--- config.mk ---
export PLATFORM = ihp-sg13g2
export DESIGN_NAME = i2c_target_flat
export DESIGN_NICKNAME = d
export VERILOG_FILES = /design/src/rtl/i2c_target_if.sv /design/src/rtl/i2c_target.sv /design/src/flat_wrapper.sv
export SDC_FILE = /design/constraint.sdc
export NUM_CORES = 1
export LEC_CHECK = 0
export BUFFER_PORTS_ARGS = -buffer_cell sg13g2_buf_4
export CAP_MARGIN = 20
export CORE_UTILIZATION = 39
export CTS_CLUSTER_DIAMETER = 150
export DETAILED_ROUTE_END_ITERATION = 7
export HOLD_SLACK_MARGIN = 0.06
export PLACE_DENSITY_LB_ADDON = 0.25
export SLEW_MARGIN = 20
export SYNTH_ARGS = -nofsm -noshare
export SYNTH_HDL_FRONTEND = slang
export SYNTH_SLANG_ARGS = --single-unit
--- constraint.sdc ---
create_clock -name clk -period 4.3 [get_ports clk]
set_input_delay 0.43 -clock clk [delete_from_list [all_inputs] [get_ports clk]]
set_output_delay 0.43 -clock clk [all_outputs]
set_load 0.01 [all_outputs]
--- src/rtl/i2c_target_if.sv ---
// i2c_target_if: bundles the raw I2C pins and the register-file port of the I2C target.
//   scl_i, sda_i : raw bus levels seen by the target
//   sda_oe       : open-drain pull-down request from the target (1 = drive SDA low)
//   busy         : transaction in progress (START seen, STOP not yet)
//   wr_en/wr_addr/wr_data : one-clk register write strobe with index and data
//   rd_addr/rd_data       : register read index and same-cycle read data
// Modports: slave = the target block, master = the environment (bus + register file).
`timescale 1ns / 1ps
interface i2c_target_if;
  logic       scl_i;
  logic       sda_i;
  logic       sda_oe;
  logic       busy;
  logic       wr_en;
  logic [7:0] wr_addr;
  logic [7:0] wr_data;
  logic [7:0] rd_addr;
  logic [7:0] rd_data;

  modport slave (
    input  scl_i, sda_i, rd_data,
    output sda_oe, busy, wr_en, wr_addr, wr_data, rd_addr
  );

  modport master (
    output scl_i, sda_i, rd_data,
    input  sda_oe, busy, wr_en, wr_addr, wr_data, rd_addr
  );
endinterface

--- src/rtl/i2c_target.sv ---
// i2c_target: 7-bit-addressed I2C target with an 8-bit auto-incrementing register pointer.
// The first byte written after the address loads the pointer; later written bytes are
// issued as register writes. Reads return rd_data for the current pointer, MSB first.
// Ports:
//   clk  : system clock (>= 16x SCL)
//   rst  : asynchronous active-high reset
//   bus  : i2c_target_if.slave (pins, busy, register write/read port)
`timescale 1ns / 1ps
module i2c_target #(
  parameter logic [6:0]  DEV_ADDR    = 7'h50,
  parameter int unsigned SYNC_STAGES = 2
) (
  input logic         clk,
  input logic         rst,
  i2c_target_if.slave bus
);

  typedef enum logic [2:0] {
    StIdle, StAddr, StAddrAck, StWrByte, StWrAck, StRdByte, StRdAck, StWaitStop
  } state_e;

  // Synchronisers reset to 1 so an idle bus produces no spurious edges.
  logic [SYNC_STAGES-1:0] scl_sync_q, sda_sync_q;
  logic                   scl_prev_q, sda_prev_q;

  always_ff @(posedge clk or posedge rst) begin
    if (rst) begin
      scl_sync_q <= '1;
      sda_sync_q <= '1;
      scl_prev_q <= 1'b1;
      sda_prev_q <= 1'b1;
    end else begin
      scl_sync_q <= (scl_sync_q << 1) | SYNC_STAGES'(bus.scl_i);
      sda_sync_q <= (sda_sync_q << 1) | SYNC_STAGES'(bus.sda_i);
      scl_prev_q <= scl_sync_q[SYNC_STAGES-1];
      sda_prev_q <= sda_sync_q[SYNC_STAGES-1];
    end
  end

  logic scl_s, sda_s;
  logic scl_rise, scl_fall, start_det, stop_det;

  assign scl_s     = scl_sync_q[SYNC_STAGES-1];
  assign sda_s     = sda_sync_q[SYNC_STAGES-1];
  assign scl_rise  = scl_s & ~scl_prev_q;
  assign scl_fall  = ~scl_s & scl_prev_q;
  assign start_det = scl_s & sda_prev_q & ~sda_s;
  assign stop_det  = scl_s & ~sda_prev_q & sda_s;

  state_e     state_q;
  logic [3:0] bit_cnt_q;
  logic [7:0] shift_q;
  logic [7:0] ptr_q;
  logic       rw_q;
  logic       first_q;
  logic       sda_oe_q;
  logic       busy_q;
  logic       wr_en_q;
  logic [7:0] wr_addr_q;
  logic [7:0] wr_data_q;

  logic [7:0] byte_in;
  assign byte_in = {shift_q[6:0], sda_s};

  always_ff @(posedge clk or posedge rst) begin
    if (rst) begin
      state_q   <= StIdle;
      bit_cnt_q <= 4'd0;
      shift_q   <= 8'h00;
      ptr_q     <= 8'h00;
      rw_q      <= 1'b0;
      first_q   <= 1'b0;
      sda_oe_q  <= 1'b0;
      busy_q    <= 1'b0;
      wr_en_q   <= 1'b0;
      wr_addr_q <= 8'h00;
      wr_data_q <= 8'h00;
    end else begin
      wr_en_q <= 1'b0;
      if (start_det) begin
        state_q   <= StAddr;
        bit_cnt_q <= 4'd0;
        sda_oe_q  <= 1'b0;
        busy_q    <= 1'b1;
      end else if (stop_det) begin
        state_q   <= StIdle;
        bit_cnt_q <= 4'd0;
        sda_oe_q  <= 1'b0;
        busy_q    <= 1'b0;
      end else begin
        unique case (state_q)
          StAddr: begin
            if (scl_rise) begin
              shift_q <= byte_in;
              if (bit_cnt_q == 4'd7) begin
                bit_cnt_q <= 4'd0;
                if (shift_q[6:0] == DEV_ADDR) begin
                  state_q <= StAddrAck;
                  rw_q    <= sda_s;
                  first_q <= 1'b1;
                end else begin
                  state_q <= StWaitStop;
                end
              end else begin
                bit_cnt_q <= bit_cnt_q + 4'd1;
              end
            end
          end

          // bit_cnt: 0 = wait fall to drive ACK, 1 = wait 9th rise, 2 = wait fall to release.
          StAddrAck, StWrAck: begin
            if (scl_fall && bit_cnt_q == 4'd0) begin
              sda_oe_q  <= 1'b1;
              bit_cnt_q <= 4'd1;
            end else if (scl_rise && bit_cnt_q == 4'd1) begin
              bit_cnt_q <= 4'd2;
            end else if (scl_fall && bit_cnt_q == 4'd2) begin
              if (state_q == StAddrAck && rw_q) begin
                // First read bit goes out on the same edge that ends the ACK.
                state_q   <= StRdByte;
                shift_q   <= bus.rd_data;
                sda_oe_q  <= ~bus.rd_data[7];
                bit_cnt_q <= 4'd1;
              end else begin
                state_q   <= StWrByte;
                sda_oe_q  <= 1'b0;
                bit_cnt_q <= 4'd0;
              end
            end
          end

          StWrByte: begin
            if (scl_rise) begin
              shift_q <= byte_in;
              if (bit_cnt_q == 4'd7) begin
                bit_cnt_q <= 4'd0;
                state_q   <= StWrAck;
                if (first_q) begin
                  ptr_q   <= byte_in;
                  first_q <= 1'b0;
                end else begin
                  wr_en_q   <= 1'b1;
                  wr_addr_q <= ptr_q;
                  wr_data_q <= byte_in;
                  ptr_q     <= ptr_q + 8'd1;
                end
              end else begin
                bit_cnt_q <= bit_cnt_q + 4'd1;
              end
            end
          end

          // bit_cnt counts bits already driven; after 8 the next fall frees SDA for the ACK.
          StRdByte: begin
            if (scl_fall) begin
              if (bit_cnt_q == 4'd8) begin
                sda_oe_q  <= 1'b0;
                bit_cnt_q <= 4'd0;
                state_q   <= StRdAck;
              end else begin
                shift_q   <= {shift_q[6:0], 1'b0};
                sda_oe_q  <= ~shift_q[6];
                bit_cnt_q <= bit_cnt_q + 4'd1;
              end
            end
          end

          // The pointer advances past every byte handed out, acknowledged or not.
          StRdAck: begin
            if (scl_rise && bit_cnt_q == 4'd0) begin
              ptr_q <= ptr_q + 8'd1;
              if (sda_s) begin
                state_q <= StWaitStop;
              end else begin
                bit_cnt_q <= 4'd1;
              end
            end else if (scl_fall && bit_cnt_q == 4'd1) begin
              state_q   <= StRdByte;
              shift_q   <= bus.rd_data;
              sda_oe_q  <= ~bus.rd_data[7];
              bit_cnt_q <= 4'd1;
            end
          end

          default: ;
        endcase
      end
    end
  end

  assign bus.sda_oe  = sda_oe_q;
  assign bus.busy    = busy_q;
  assign bus.wr_en   = wr_en_q;
  assign bus.wr_addr = wr_addr_q;
  assign bus.wr_data = wr_data_q;
  assign bus.rd_addr = ptr_q;

endmodule

--- src/flat_wrapper.sv ---
// flat-port wrapper written by rule: the top's interface ports become plain ports
module i2c_target_flat 
#(
  parameter logic [6:0]  DEV_ADDR    = 7'h50,
  parameter int unsigned SYNC_STAGES = 2
)
  (clk, rst, bus_scl_i, bus_sda_i, bus_rd_data, bus_sda_oe, bus_busy, bus_wr_en, bus_wr_addr, bus_wr_data, bus_rd_addr);
  i2c_target_if bus_i ();
  input logic clk;
  input logic rst;
  input wire logic [$bits(bus_i.scl_i)-1:0] bus_scl_i;
  input wire logic [$bits(bus_i.sda_i)-1:0] bus_sda_i;
  input wire logic [$bits(bus_i.rd_data)-1:0] bus_rd_data;
  output wire logic [$bits(bus_i.sda_oe)-1:0] bus_sda_oe;
  output wire logic [$bits(bus_i.busy)-1:0] bus_busy;
  output wire logic [$bits(bus_i.wr_en)-1:0] bus_wr_en;
  output wire logic [$bits(bus_i.wr_addr)-1:0] bus_wr_addr;
  output wire logic [$bits(bus_i.wr_data)-1:0] bus_wr_data;
  output wire logic [$bits(bus_i.rd_addr)-1:0] bus_rd_addr;
  assign bus_i.scl_i = bus_scl_i;
  assign bus_i.sda_i = bus_sda_i;
  assign bus_i.rd_data = bus_rd_data;
  assign bus_sda_oe = bus_i.sda_oe;
  assign bus_busy = bus_i.busy;
  assign bus_wr_en = bus_i.wr_en;
  assign bus_wr_addr = bus_i.wr_addr;
  assign bus_wr_data = bus_i.wr_data;
  assign bus_rd_addr = bus_i.rd_addr;
  i2c_target #(.DEV_ADDR(DEV_ADDR), .SYNC_STAGES(SYNC_STAGES)) u_core (.clk(clk), .rst(rst), .bus(bus_i));
endmodule
After elaboration in Yosys (flattened, before gate mapping):

Cells that the tools add are included.

* bits in registers: 49
* bits in latches: 0
* memory bits (writable): 0
* bits in read-only memories: 0
* input bits: 12
* output and inout bits: 27
* memories kept: 0

* $add $sub $neg: 2
* multipliers: 0
* divide/modulo/power cells: 0
* order comparisons: 0
* eq/ne operators: 44
* shift-type cells: 0
* mux-type cells: 71
* bitwise operators: 17
* reductions and logical operators: 24

Operators with widths (number)
* two-way mux 7 bit: 9
* two-way mux 3 bit: 16
* two-way mux 4 bit: 12
* inequality test 4 x 1 -> 1 bit, second input constant: 9
* two-way mux 8 bit: 4
* AND reduction 6 bit: 5
* one-hot mux 7 bit (4 select lines): 1
* two-way mux 1 bit: 24
* AND reduction 12 bit: 2
* inequality test 2 x 1 -> 1 bit, second input constant: 11
* one-hot mux 4 bit (4 select lines): 1
* one-hot mux 8 bit (2 select lines): 1
* one-hot mux 3 bit (5 select lines): 1
* inequality test 4 x 2 -> 1 bit, second input constant: 3
* inequality test 5 x 1 -> 1 bit, second input constant: 2
* inequality test 5 x 2 -> 1 bit, second input constant: 2
* equality test 3 bit, second input constant: 3
* NOT 1 bit: 9
* adder 8 x 1 -> 8 bit, second input constant: 1
* inequality test 2 bit, second input constant: 4
* AND reduction 8 bit: 1
* equality test 7 bit, second input constant: 1
* nonzero test 7 bit: 1
* AND 1 bit: 6
* other kinds (19): 29

Depth between registers and ports, before layout:

Gate-level depths: netlist (run 1).

* depth after elaboration: 9
* gate-level depth with buffers: 8
* gate-level depth less buffers: 6

Worst setup path after synthesis (run 1):

Ideal clock, no wire load.

* kind: flip-flop to flip-flop
* start: register u_core.bit_cnt_q[1]
* end: register u_core.wr_addr_q[0] (netlist: u_core.bus.wr_addr[0])
* arrival: 1.218 ns
* setup slack: 2.959 ns
* cell stages (with the launch flop): 8
* path buffers: 2
* clock period less this slack: 1.341 ns
* path through: dfrbpq_1 > buf_16 > nand3_1 > nor3_2 > nand3_1 > nor3_2 > buf_8 > mux2_1

* cells in the longest elaborated chain, start to end: 2

RTL lines
* start: declaration: RTL line i2c_target.sv:51 `logic [3:0] bit_cnt_q;`
* start signal: assignment: RTL line i2c_target.sv:105 `bit_cnt_q <= bit_cnt_q + 4'd1;`
* start signal: assignment: RTL line i2c_target.sv:148 `bit_cnt_q <= bit_cnt_q + 4'd1;`
* start signal: assignment: RTL line i2c_target.sv:163 `bit_cnt_q <= bit_cnt_q + 4'd1;`
* equality test 4 x 3 -> 1 bit: RTL line i2c_target.sv:135 `if (bit_cnt_q == 4'd7) begin`
* AND reduction 6 bit (no source line)
* end signal: assignment: RTL line i2c_target.sv:143 `wr_addr_q <= ptr_q;`
* end: declaration: RTL line i2c_target.sv:59 `logic [7:0] wr_addr_q;`

No other way between the ends.
A chain may end at the register's enable or synchronous reset.

Worst setup path after layout (run 1):

* start: register u_core.bit_cnt_q[1]
* end: register u_core.wr_data_q[4] (netlist: u_core.bus.wr_data[4])

* cells in the longest elaborated chain, start to end: 2

RTL lines
* equality test 4 x 3 -> 1 bit: RTL line i2c_target.sv:135
* AND reduction 6 bit (no source line)
* end signal: assignment: RTL line i2c_target.sv:144 `wr_data_q <= byte_in;`
* end: declaration: RTL line i2c_target.sv:60 `logic [7:0] wr_data_q;`

No other way between the ends.

==> impl_metrics.ini, run 1 <==
[sta]
fin_crit_ns = 1.810
hold_viol = 0
worst_clock_skew_ns = 0.007512
fanout_violations = 0
setup_tns_ns = 0
fin_crit_sh = 0.4210
drv_slew = 0
finalSetupViolCount = 0
tightest_slew_ns = 0.5186
rsz0062_at_grt = false
clock.fmax_mhz = 552.4
max_slew_margin = 0.7932

[yosys]
synth-seq-cells = 49
synth_comb_area_leader = simple AND/OR/NAND/NOR gates
syn_area_sq_um = 5077
ys_seq_area_frac = 0.4729
synth_compound_area_frac = 0.1372
synth_simple_gate_area_frac = 0.2009
synth_mux_area_frac = 0.1265
ys.flop_type = dfrbpq_1
synth_xor_area_frac = 0.01144
synth.distinct_cells = 34
synthCells = 296
synth_nets = 308
ys_warn_count = 1
syn_avg_cell_area_sq_um = 17.15

[setup_path]
worst-r2r-setup-slack_ns = 2.49
rr_endpoint = u_core.bus.wr_data[4]$_DFFE_PP0P_
cp.required_ns = 4.42
worstRegToRegCells = 7
startpoint_type = register
path_class = reg2reg
rr_startpoint = u_core.bit_cnt_q[1]$_DFFE_PP0P_
cp_max_fo = 7
endpoint_kind = register
critPathArrivalTime_ns = 1.93

[route]
antenna_left = 0
vias = 2337
first_pass_iters = 4
post_drt_wl_per_cell_microns = 26.85
avgViaCountPerCell = 6.492
routed_wl_microns = 9665
drc = 0
dr.first_iter.drc_count = 194

[die]
rows = 29
tap_cells = 0
initial_core_util = 0.4071
die_y_microns = 149.1
die_w_microns = 149.1
dieArea_sq_um = 22230
core-area_sq_um = 12470
pin_count = 39

[worst_hold_path]
hold_path.class = reg2reg
min_from = u_core.scl_sync_q[0]$_DFF_PP1_
min_to = u_core.scl_sync_q[1]$_DFF_PP1_
holdPathStages = 0

[placed_design]
place_congestion = 0.4671
hpwl_microns = 7325
dpl-instance-area_sq_um = 5626
portBuffers = 38

[job]
cap_violations = 0

[cells_and_area]
nets = 367
utilization = 0.4647
synthToLayoutAreaGrowth_pct = 14.15
post-route-cell-area_sq_um = 5795
drive_above_1_share = 0.1639
antenna_cells = 0
fill_cells = 758

[grt]
grt.total_usage = 0.06224
grt_pass1_wl_microns = 15580
antenna_found_initial = 0
grt_pass1_vias = 2404
grt_max_degree = 9
gr-total-overflow = 0

[clock_tree]
cts_sinks = 49
cts.root.buffer_cell = buf_4
numCtsBuffers = 9
cts_tree = done
insertion_delay_ns = 0.24
post_cts.repair.setup_buffers = 0
cts-resized-gates = 0
htree_levels = 3
cts_max_path_buffers = 2
clk_pin_slew_ns = 0.05
postCtsHoldBufs = 0

[pwr]
powerDensity_nw_per_um2 = 253.9
vdd_drop_max_mv = 4.575
total_power_mw = 1.471
power.leakage_nw = 445.5

[outcome]
status = completed
[layout by cell type (no fill, tap or decap)]
cell	count
a21o_1	6
a21oi_1	19
a221oi_1	2
a22oi_1	11
and2_1	9
and3_1	1
and4_1	2
buf_1	25
buf_4	47
dfrbpq_1	49
inv_1	21
mux2_1	31
mux2_2	4
nand2_1	17
nand2b_1	9
nand2b_2	1
nand3_1	8
nand3b_1	4
nand4_1	5
nor2_1	23
nor2_2	2
nor2b_1	7
nor3_1	5
nor3_2	3
nor4_1	1
nor4_2	2
o21ai_1	33
or2_1	5
or3_1	3
or4_1	1
xnor2_1	3
xor2_1	1
[cells in the mapped netlist, types with 6 or more instances]
cell type   n  area, sq um
nand3_1     8        72.58
a21oi_1    19        172.4
and2_1      9        81.65
dfrbpq_1   49         2400
nand2_1    17        123.4
nor2_1     23        166.9
mux2_1     31        562.5
nand2b_1    9        81.65
inv_1      14        76.20
nor2b_1     7        63.50
a21o_1      6        76.20
a22oi_1    11        119.3
o21ai_1    33        299.4
buf_1      10        72.58
[critical path: stages (launching register included)]
cell      delay, ns
dfrbpq_1       0.23
buf_1          0.18
nand3_1        0.20
nor3_2         0.17
nand3_1        0.22
nor3_2         0.25
buf_1          0.25
mux2_1         0.21
[final cells by class]
type | instances | area [sq um] | area share
sequential | 49 | 2400 | 0.4142
clock buffer | 9 | 130.6 | 0.02254
clock inverter | 7 | 38.10 | 0.006575
timing repair buffer | 63 | 733.0 | 0.1265
multi-input combinational | 218 | 2417 | 0.4170
inverter | 14 | 76.20 | 0.01315
[how the worst max path moves through the flow]
stage                                    startpoint                                 to  slack (ns)  cells after the start
global placement     u_core.sda_sync_q[1]$_DFF_PP1_  u_core.bus.wr_addr[1]$_DFFE_PP0P_        2.65                      6
floorplan                                       rst    u_core.bit_cnt_q[0]$_DFFE_PP0P_        2.81                      1
global route        u_core.bit_cnt_q[1]$_DFFE_PP0P_  u_core.bus.wr_addr[1]$_DFFE_PP0P_        2.36                      7
finish              u_core.bit_cnt_q[1]$_DFFE_PP0P_  u_core.bus.wr_data[4]$_DFFE_PP0P_        2.49                      7
CTS                 u_core.bit_cnt_q[1]$_DFFE_PP0P_  u_core.bus.wr_addr[1]$_DFFE_PP0P_        2.53                      7
detailed placement  u_core.bit_cnt_q[1]$_DFFE_PP0P_  u_core.bus.wr_data[2]$_DFFE_PP0P_        2.54                      7
[sequential cells by signal, summed over array words and instances (netlist names)]
| name | cells |
|---|---|
| u_core.shift_q | 7 |
| u_core.bit_cnt_q | 4 |
| u_core.state_q | 3 |
| u_core.scl_prev_q | 1 |
| u_core.sda_prev_q | 1 |
| u_core.rw_q | 1 |
| u_core.bus.wr_en | 1 |
| u_core.bus.sda_oe | 1 |
| u_core.first_q | 1 |
| u_core.bus.rd_addr | 8 |
| u_core.bus.wr_addr | 8 |
| u_core.scl_sync_q | 2 |
| u_core.sda_sync_q | 2 |
| u_core.bus.wr_data | 8 |
| u_core.bus.busy | 1 |
[power breakdown]
group / switching (mW) / internal [mW] / total, mW
Combinational: 0.257 / 0.240 / 0.497
Sequential: 0.0654 / 0.720 / 0.785
Clock: 0.107 / 0.0821 / 0.190
Total: 0.430 / 1.04 / 1.47
[per-stage QoR]
step	std cells	worst slack, ns	hold slack [ns]
finish	360	2.490	0.1984
global route	360	2.357	0.2013
CTS	360	2.527	0.1990
detailed placement	344	2.541	0.1842
global placement	344	2.646	0.1844
floorplan	296	2.805	0.1836
[cells by family (layout without fill, tap and decap cells)]
kind of cell / count (synthesis) / in the layout
mux: 35 / 35
buf+inv: 29 / 93
compound gates: 71 / 71
flops: 49 / 49
simple gates: 108 / 108
xor+xnor: 4 / 4
[routing by layer]
layer / share of wire / GRT usage / wire (microns)
Metal5: 0.0010 / 0 / 10
Metal4: 0.038 / 0 / 366
Metal3: 0.46 / 0.09989 / 4451
Metal2: 0.50 / 0.1550 / 4837
No activity file was read; power rests on OpenSTA's default activity.
==> inputs of run 2 (changes only) <==
==> constraint.sdc (replaced) <==
create_clock -name clk -period 1.7 [get_ports clk]
set_input_delay 0.17 -clock clk [delete_from_list [all_inputs] [get_ports clk]]
set_output_delay 0.17 -clock clk [all_outputs]
set_load 0.01 [all_outputs]
==> run 2 against run 1 <==
Effect of this change: die area is the same; maximum frequency grew 16%; via count shrank 2.1%; design area grew 1.8%; clock skew is essentially flat; global-route usage is essentially flat; utilization grew 0.84 points; hold slack is essentially flat; critical path type unchanged.
==> impl_metrics.ini, run 2 (synthesis results as in run 1) <==
[outcome]
status = completed

[setup_path]
worst-r2r-setup-slack_ns = 0.14
path_class = reg2reg
critPathArrivalTime_ns = 1.67
setup.worst_path.end = u_core.state_q[2]$_DFFE_PP0P_
rr_startpoint = u_core.scl_sync_q[1]$_DFF_PP1_
cp.required_ns = 1.81
worstRegToRegCells = 7
cp_max_fo = 7
rr_endpoint = u_core.state_q[2]$_DFFE_PP0P_
startpoint_type = register
endpoint_kind = register
crit_path_start = u_core.scl_sync_q[1]$_DFF_PP1_

[die]
die_w_microns = 149.1
tap_cells = 0
dieArea_sq_um = 22230
rows = 29
pin_count = 39
die_y_microns = 149.1
core-area_sq_um = 12470
initial_core_util = 0.4071

[sta]
clock.fmax_mhz = 640.2
fin_crit_sh = 0.9188
tightest_slew_ns = 0.3403
max_slew_margin = 0.8643
worst_clock_skew_ns = 0.007390
setup_ws_ns = 0.1381
hold_viol = 0
finalHoldWorstSlack_ns = 0.1982
setup_tns_ns = 0
rsz0062_at_grt = false
fin_crit_ns = 1.562
drv_slew = 0
fanout_violations = 0
finalSetupViolCount = 0

[clock_tree]
cts_sinks = 49
numCtsBuffers = 9
cts.root.buffer_cell = buf_4
cts_max_path_buffers = 2
htree_levels = 3
cts-resized-gates = 0
insertion_delay_ns = 0.23
clk_pin_slew_ns = 0.05
cts_tree = done

[placed_design]
place_congestion = 0.4679
hpwl_microns = 7404
place_ws_ns = 0.1359
portBuffers = 38

[cells_and_area]
mostFrequentLayoutCells = dfrbpq_1, buf_4, o21ai_1
nets = 377
layout_commonest_cell = dfrbpq_1
synthToLayoutAreaGrowth_pct = 16.23
antenna_cells = 0
drive_above_1_share = 0.1811

[grt]
antenna_found_initial = 0
grt_pass1_vias = 2469
metal3_usage = 0.1044
grt_pass1_wl_microns = 15740
metal2_usage = 0.1503
gr-total-overflow = 0
busiest_layer = Metal2
grt_util_metal4 = 0
grt_max_degree = 9
grt.total_usage = 0.06247

[route]
dr.first_iter.drc_count = 117
post_drt_wl_per_cell_microns = 26.19
vias = 2288
first_pass_iters = 4
routed_wl_microns = 9690
wl_metal3_microns = 4553
drt-metal2-wl_microns = 4968
antenna_left = 0
wl_metal4_microns = 168
avgViaCountPerCell = 6.184
drc = 0

[job]
cap_violations = 0

[pwr]
power.leakage_nw = 440.2
vdd_drop_max_mv = 9.742
powerDensity_nw_per_um2 = 638.8

[worst_hold_path]
hold_path.class = reg2reg
[run 2: where the power goes]
part | total [mW] | switching (mW) | internal (mW)
sequential | 2.00 | 0.184 | 1.82
combinational | 1.29 | 0.655 | 0.632
clock | 0.478 | 0.270 | 0.208
[run 2: metal layers]
metal	vias up	part of all wire
Metal1	1225	-
Metal2	1030	0.51
Metal3	33	0.47
Metal4	0	0.017
Metal5	-	0
[run 2: final cells by class]
class | instances | area [sq um]
multi-input cells | 218 | 2417
repair buffers | 73 | 838.3
fillers | 747 | 6570
inverters | 14 | 76.20
clock buffers | 9 | 130.6
flip-flops and latches | 49 | 2400
clock inverters | 7 | 38.10
[run 2: stage by stage]
stage / power (mW) / utilization / area, sq um / instances
after detailed placement: 3.294 / 0.4558 / 5685 / 350
after floorplan: 2.956 / - / 5077 / 296
after global placement: 3.299 / 0.4558 / 5685 / 350
final: 3.769 / 0.4732 / 5900 / 370
after CTS: 3.782 / 0.4720 / 5886 / 368
after global routing: 3.993 / 0.4732 / 5900 / 370
[run 2: worst max-delay path, cell delays in order (launching register included)]
cell	delay (ns)
dfrbpq_1	0.22
buf_1	0.16
nand2b_1	0.13
nor3_1	0.22
a21o_1	0.17
a21oi_1	0.08
nor4_2	0.25
mux2_1	0.21
[run 2: how the worst min path moves through the flow]
| stage | from | endpoint | slack (ns) | cells past startpoint |
|---|---|---|---|---|
| final | u_core.sda_sync_q[0]$_DFF_PP1_ | u_core.sda_sync_q[1]$_DFF_PP1_ | 0.20 | 0 |
| after global routing | u_core.scl_sync_q[0]$_DFF_PP1_ | u_core.scl_sync_q[1]$_DFF_PP1_ | 0.20 | 0 |
| after CTS | u_core.sda_sync_q[0]$_DFF_PP1_ | u_core.sda_sync_q[1]$_DFF_PP1_ | 0.20 | 0 |
| after detailed placement | u_core.sda_sync_q[0]$_DFF_PP1_ | u_core.sda_sync_q[1]$_DFF_PP1_ | 0.18 | 0 |
| after global placement | u_core.scl_sync_q[0]$_DFF_PP1_ | u_core.scl_sync_q[1]$_DFF_PP1_ | 0.18 | 0 |
| after floorplan | u_core.scl_sync_q[0]$_DFF_PP1_ | u_core.scl_sync_q[1]$_DFF_PP1_ | 0.18 | 0 |
[run 2: repair_timing]
item                       CTS  global route
setup buffers                0             2
hold buffers                 2             0
setup endpoints to repair    0            12
hold endpoints to repair     2             0
==> inputs of run 3 (changes only) <==
--- a/config.mk
+++ b/config.mk
@@ -7,7 +7,7 @@
 export LEC_CHECK = 0
 export BUFFER_PORTS_ARGS = -buffer_cell sg13g2_buf_4
 export CAP_MARGIN = 20
-export CORE_UTILIZATION = 39
+export CORE_UTILIZATION = 55
 export CTS_CLUSTER_DIAMETER = 150
 export DETAILED_ROUTE_END_ITERATION = 7
 export HOLD_SLACK_MARGIN = 0.06
==> run 3 against run 2 <==
Effect of this change: die area down 23%; clock skew up 0.00085 ns; register-to-register slack worse by 0.02 ns.
==> impl_metrics.ini, run 3 (synthesis results as in run 1) <==
[clock_tree]
numCtsBuffers = 9
cts.root.buffer_cell = buf_4
insertion_delay_ns = 0.24
htree_levels = 3
cts_sinks = 49
cts_max_path_buffers = 2
cts_tree = done
clk_pin_slew_ns = 0.05

[pwr]
total_power_mw = 3.776
vdd_drop_max_mv = 5.687
powerDensity_nw_per_um2 = 639.5
p_switching_mw = 1.114
pwr-share-comb = 0.347
power.leakage_nw = 232.5
p_seq_frac = 0.527
clkPwrFrac = 0.126
p_int_mw = 2.662
sw_frac_of_total = 0.2949

[sta]
max_slew_margin = 0.8861
clock.fmax_mhz = 630.9
rsz0062_at_grt = false
tightest_slew_ns = 0.2856
fin_crit_ns = 1.585
setup_tns_ns = 0
finalSetupViolCount = 0
finalHoldWorstSlack_ns = 0.1972
fin_crit_sh = 0.9324
worst_clock_skew_ns = 0.008242
setup_ws_ns = 0.1150
drv_slew = 0
fanout_violations = 0
hold_viol = 0

[grt]
grt_max_degree = 9
grt.total_usage = 0.07820
gr-total-overflow = 0
antenna_found_initial = 0
grt_pass1_vias = 2464
grt_pass1_wl_microns = 15340

[die]
die_y_microns = 131.1
core-area_sq_um = 9027
rows = 25
initial_core_util = 0.5624
pin_count = 39
dieArea_sq_um = 17180
tap_cells = 0
die_w_microns = 131.1

[placed_design]
hpwl_microns = 7264
portBuffers = 38
place_ws_ns = 0.09064
place_congestion = 0.5020

[setup_path]
path_class = reg2reg
rr_startpoint = u_core.sda_sync_q[1]$_DFF_PP1_
setup.worst_path.end = u_core.bus.wr_data[5]$_DFFE_PP0P_
cp.required_ns = 1.82
cp_max_fo = 8
startpoint_type = register
critPathArrivalTime_ns = 1.71
worstRegToRegCells = 6
endpoint_kind = register
rr_endpoint = u_core.bus.wr_data[5]$_DFFE_PP0P_
worst-r2r-setup-slack_ns = 0.11
crit_path_start = u_core.sda_sync_q[1]$_DFF_PP1_

[cells_and_area]
mostFrequentLayoutCells = dfrbpq_1, buf_4, o21ai_1
drive_above_1_share = 0.1671
antenna_cells = 0
synthToLayoutAreaGrowth_pct = 16.30
utilization = 0.6541
layout_commonest_cell = dfrbpq_1
nets = 378

[route]
antenna_left = 0
vias = 2408
avgViaCountPerCell = 6.491
drc = 0
first_pass_iters = 4
routed_wl_microns = 9517
post_drt_wl_per_cell_microns = 25.65
dr.first_iter.drc_count = 188

[outcome]
status = completed

[worst_hold_path]
holdPathStages = 0
hold_path.class = reg2reg

[job]
cap_violations = 0
-- run 3: cell count changes in the layout (fill, tap and decap cells not counted) --
cell	before	now
buf_1	25	31
buf_2	8	2
buf_4	47	48
-- run 3: layer usage --
| metal | vias up | wire [microns] | global-route usage |
|---|---|---|---|
| Metal5 | - | 0 | 0 |
| Metal3 | 72 | 4437 | 0.1250 |
| Metal4 | 0 | 292 | 0.002204 |
| Metal2 | 1107 | 4787 | 0.1948 |
| Metal1 | 1229 | - | - |
-- run 3: power groups by stage --
stage	sequential (mW)	clock, mW	combinational, mW
2_1_floorplan	1.94	0	1.02
3_3_place_gp	2.01	0	1.25
3_5_place_dp	2.01	0	1.27
4_1_cts	1.99	0.483	1.27
5_1_grt	2.01	0.526	1.43
6_report	1.99	0.477	1.31
-- run 3: worst min path at each step --
stage / end / slack, ns / startpoint
2_1_floorplan: u_core.scl_sync_q[1]$_DFF_PP1_ / 0.18 / u_core.scl_sync_q[0]$_DFF_PP1_
3_3_place_gp: u_core.scl_sync_q[1]$_DFF_PP1_ / 0.19 / u_core.scl_sync_q[0]$_DFF_PP1_
6_report: u_core.scl_sync_q[1]$_DFF_PP1_ / 0.20 / u_core.scl_sync_q[0]$_DFF_PP1_
5_1_grt: u_core.scl_sync_q[1]$_DFF_PP1_ / 0.20 / u_core.scl_sync_q[0]$_DFF_PP1_
4_1_cts: u_core.scl_sync_q[1]$_DFF_PP1_ / 0.20 / u_core.scl_sync_q[0]$_DFF_PP1_
3_5_place_dp: u_core.scl_sync_q[1]$_DFF_PP1_ / 0.18 / u_core.scl_sync_q[0]$_DFF_PP1_
-- run 3: cell type report --
cell class	count	area, sq um
repair buffers	74	841.9
clock inverters	7	38.10
clock buffers	9	130.6
flip-flops and latches	49	2400
inverters	14	76.20
fillers	447	3123
multi-input cells	218	2417
-- run 3: timing repair --
item / in CTS / in global routing
gates resized for setup: 0 / 1
hold buffers: 2 / 0
endpoints found under the hold margin: 2 / 0
setup endpoints to repair: 0 / 14
setup buffers: 0 / 1
-- run 3: metrics by stage --
| stage | std cells | instance area [sq um] |
|---|---|---|
| finish | 371 | 5904 |
| global route | 371 | 5904 |
| CTS | 370 | 5888 |
| detailed placement | 352 | 5686 |
| global placement | 352 | 5686 |
| floorplan | 296 | 5077 |
-- run 3: worst max-delay path, stage by stage (launching register included) --
cell and delay [ns]:
dfrbpq_1 0.30, xnor2_1 0.23, or2_1 0.20, nand3_1 0.18, nor3_2 0.18, buf_1 0.18, mux2_2 0.20
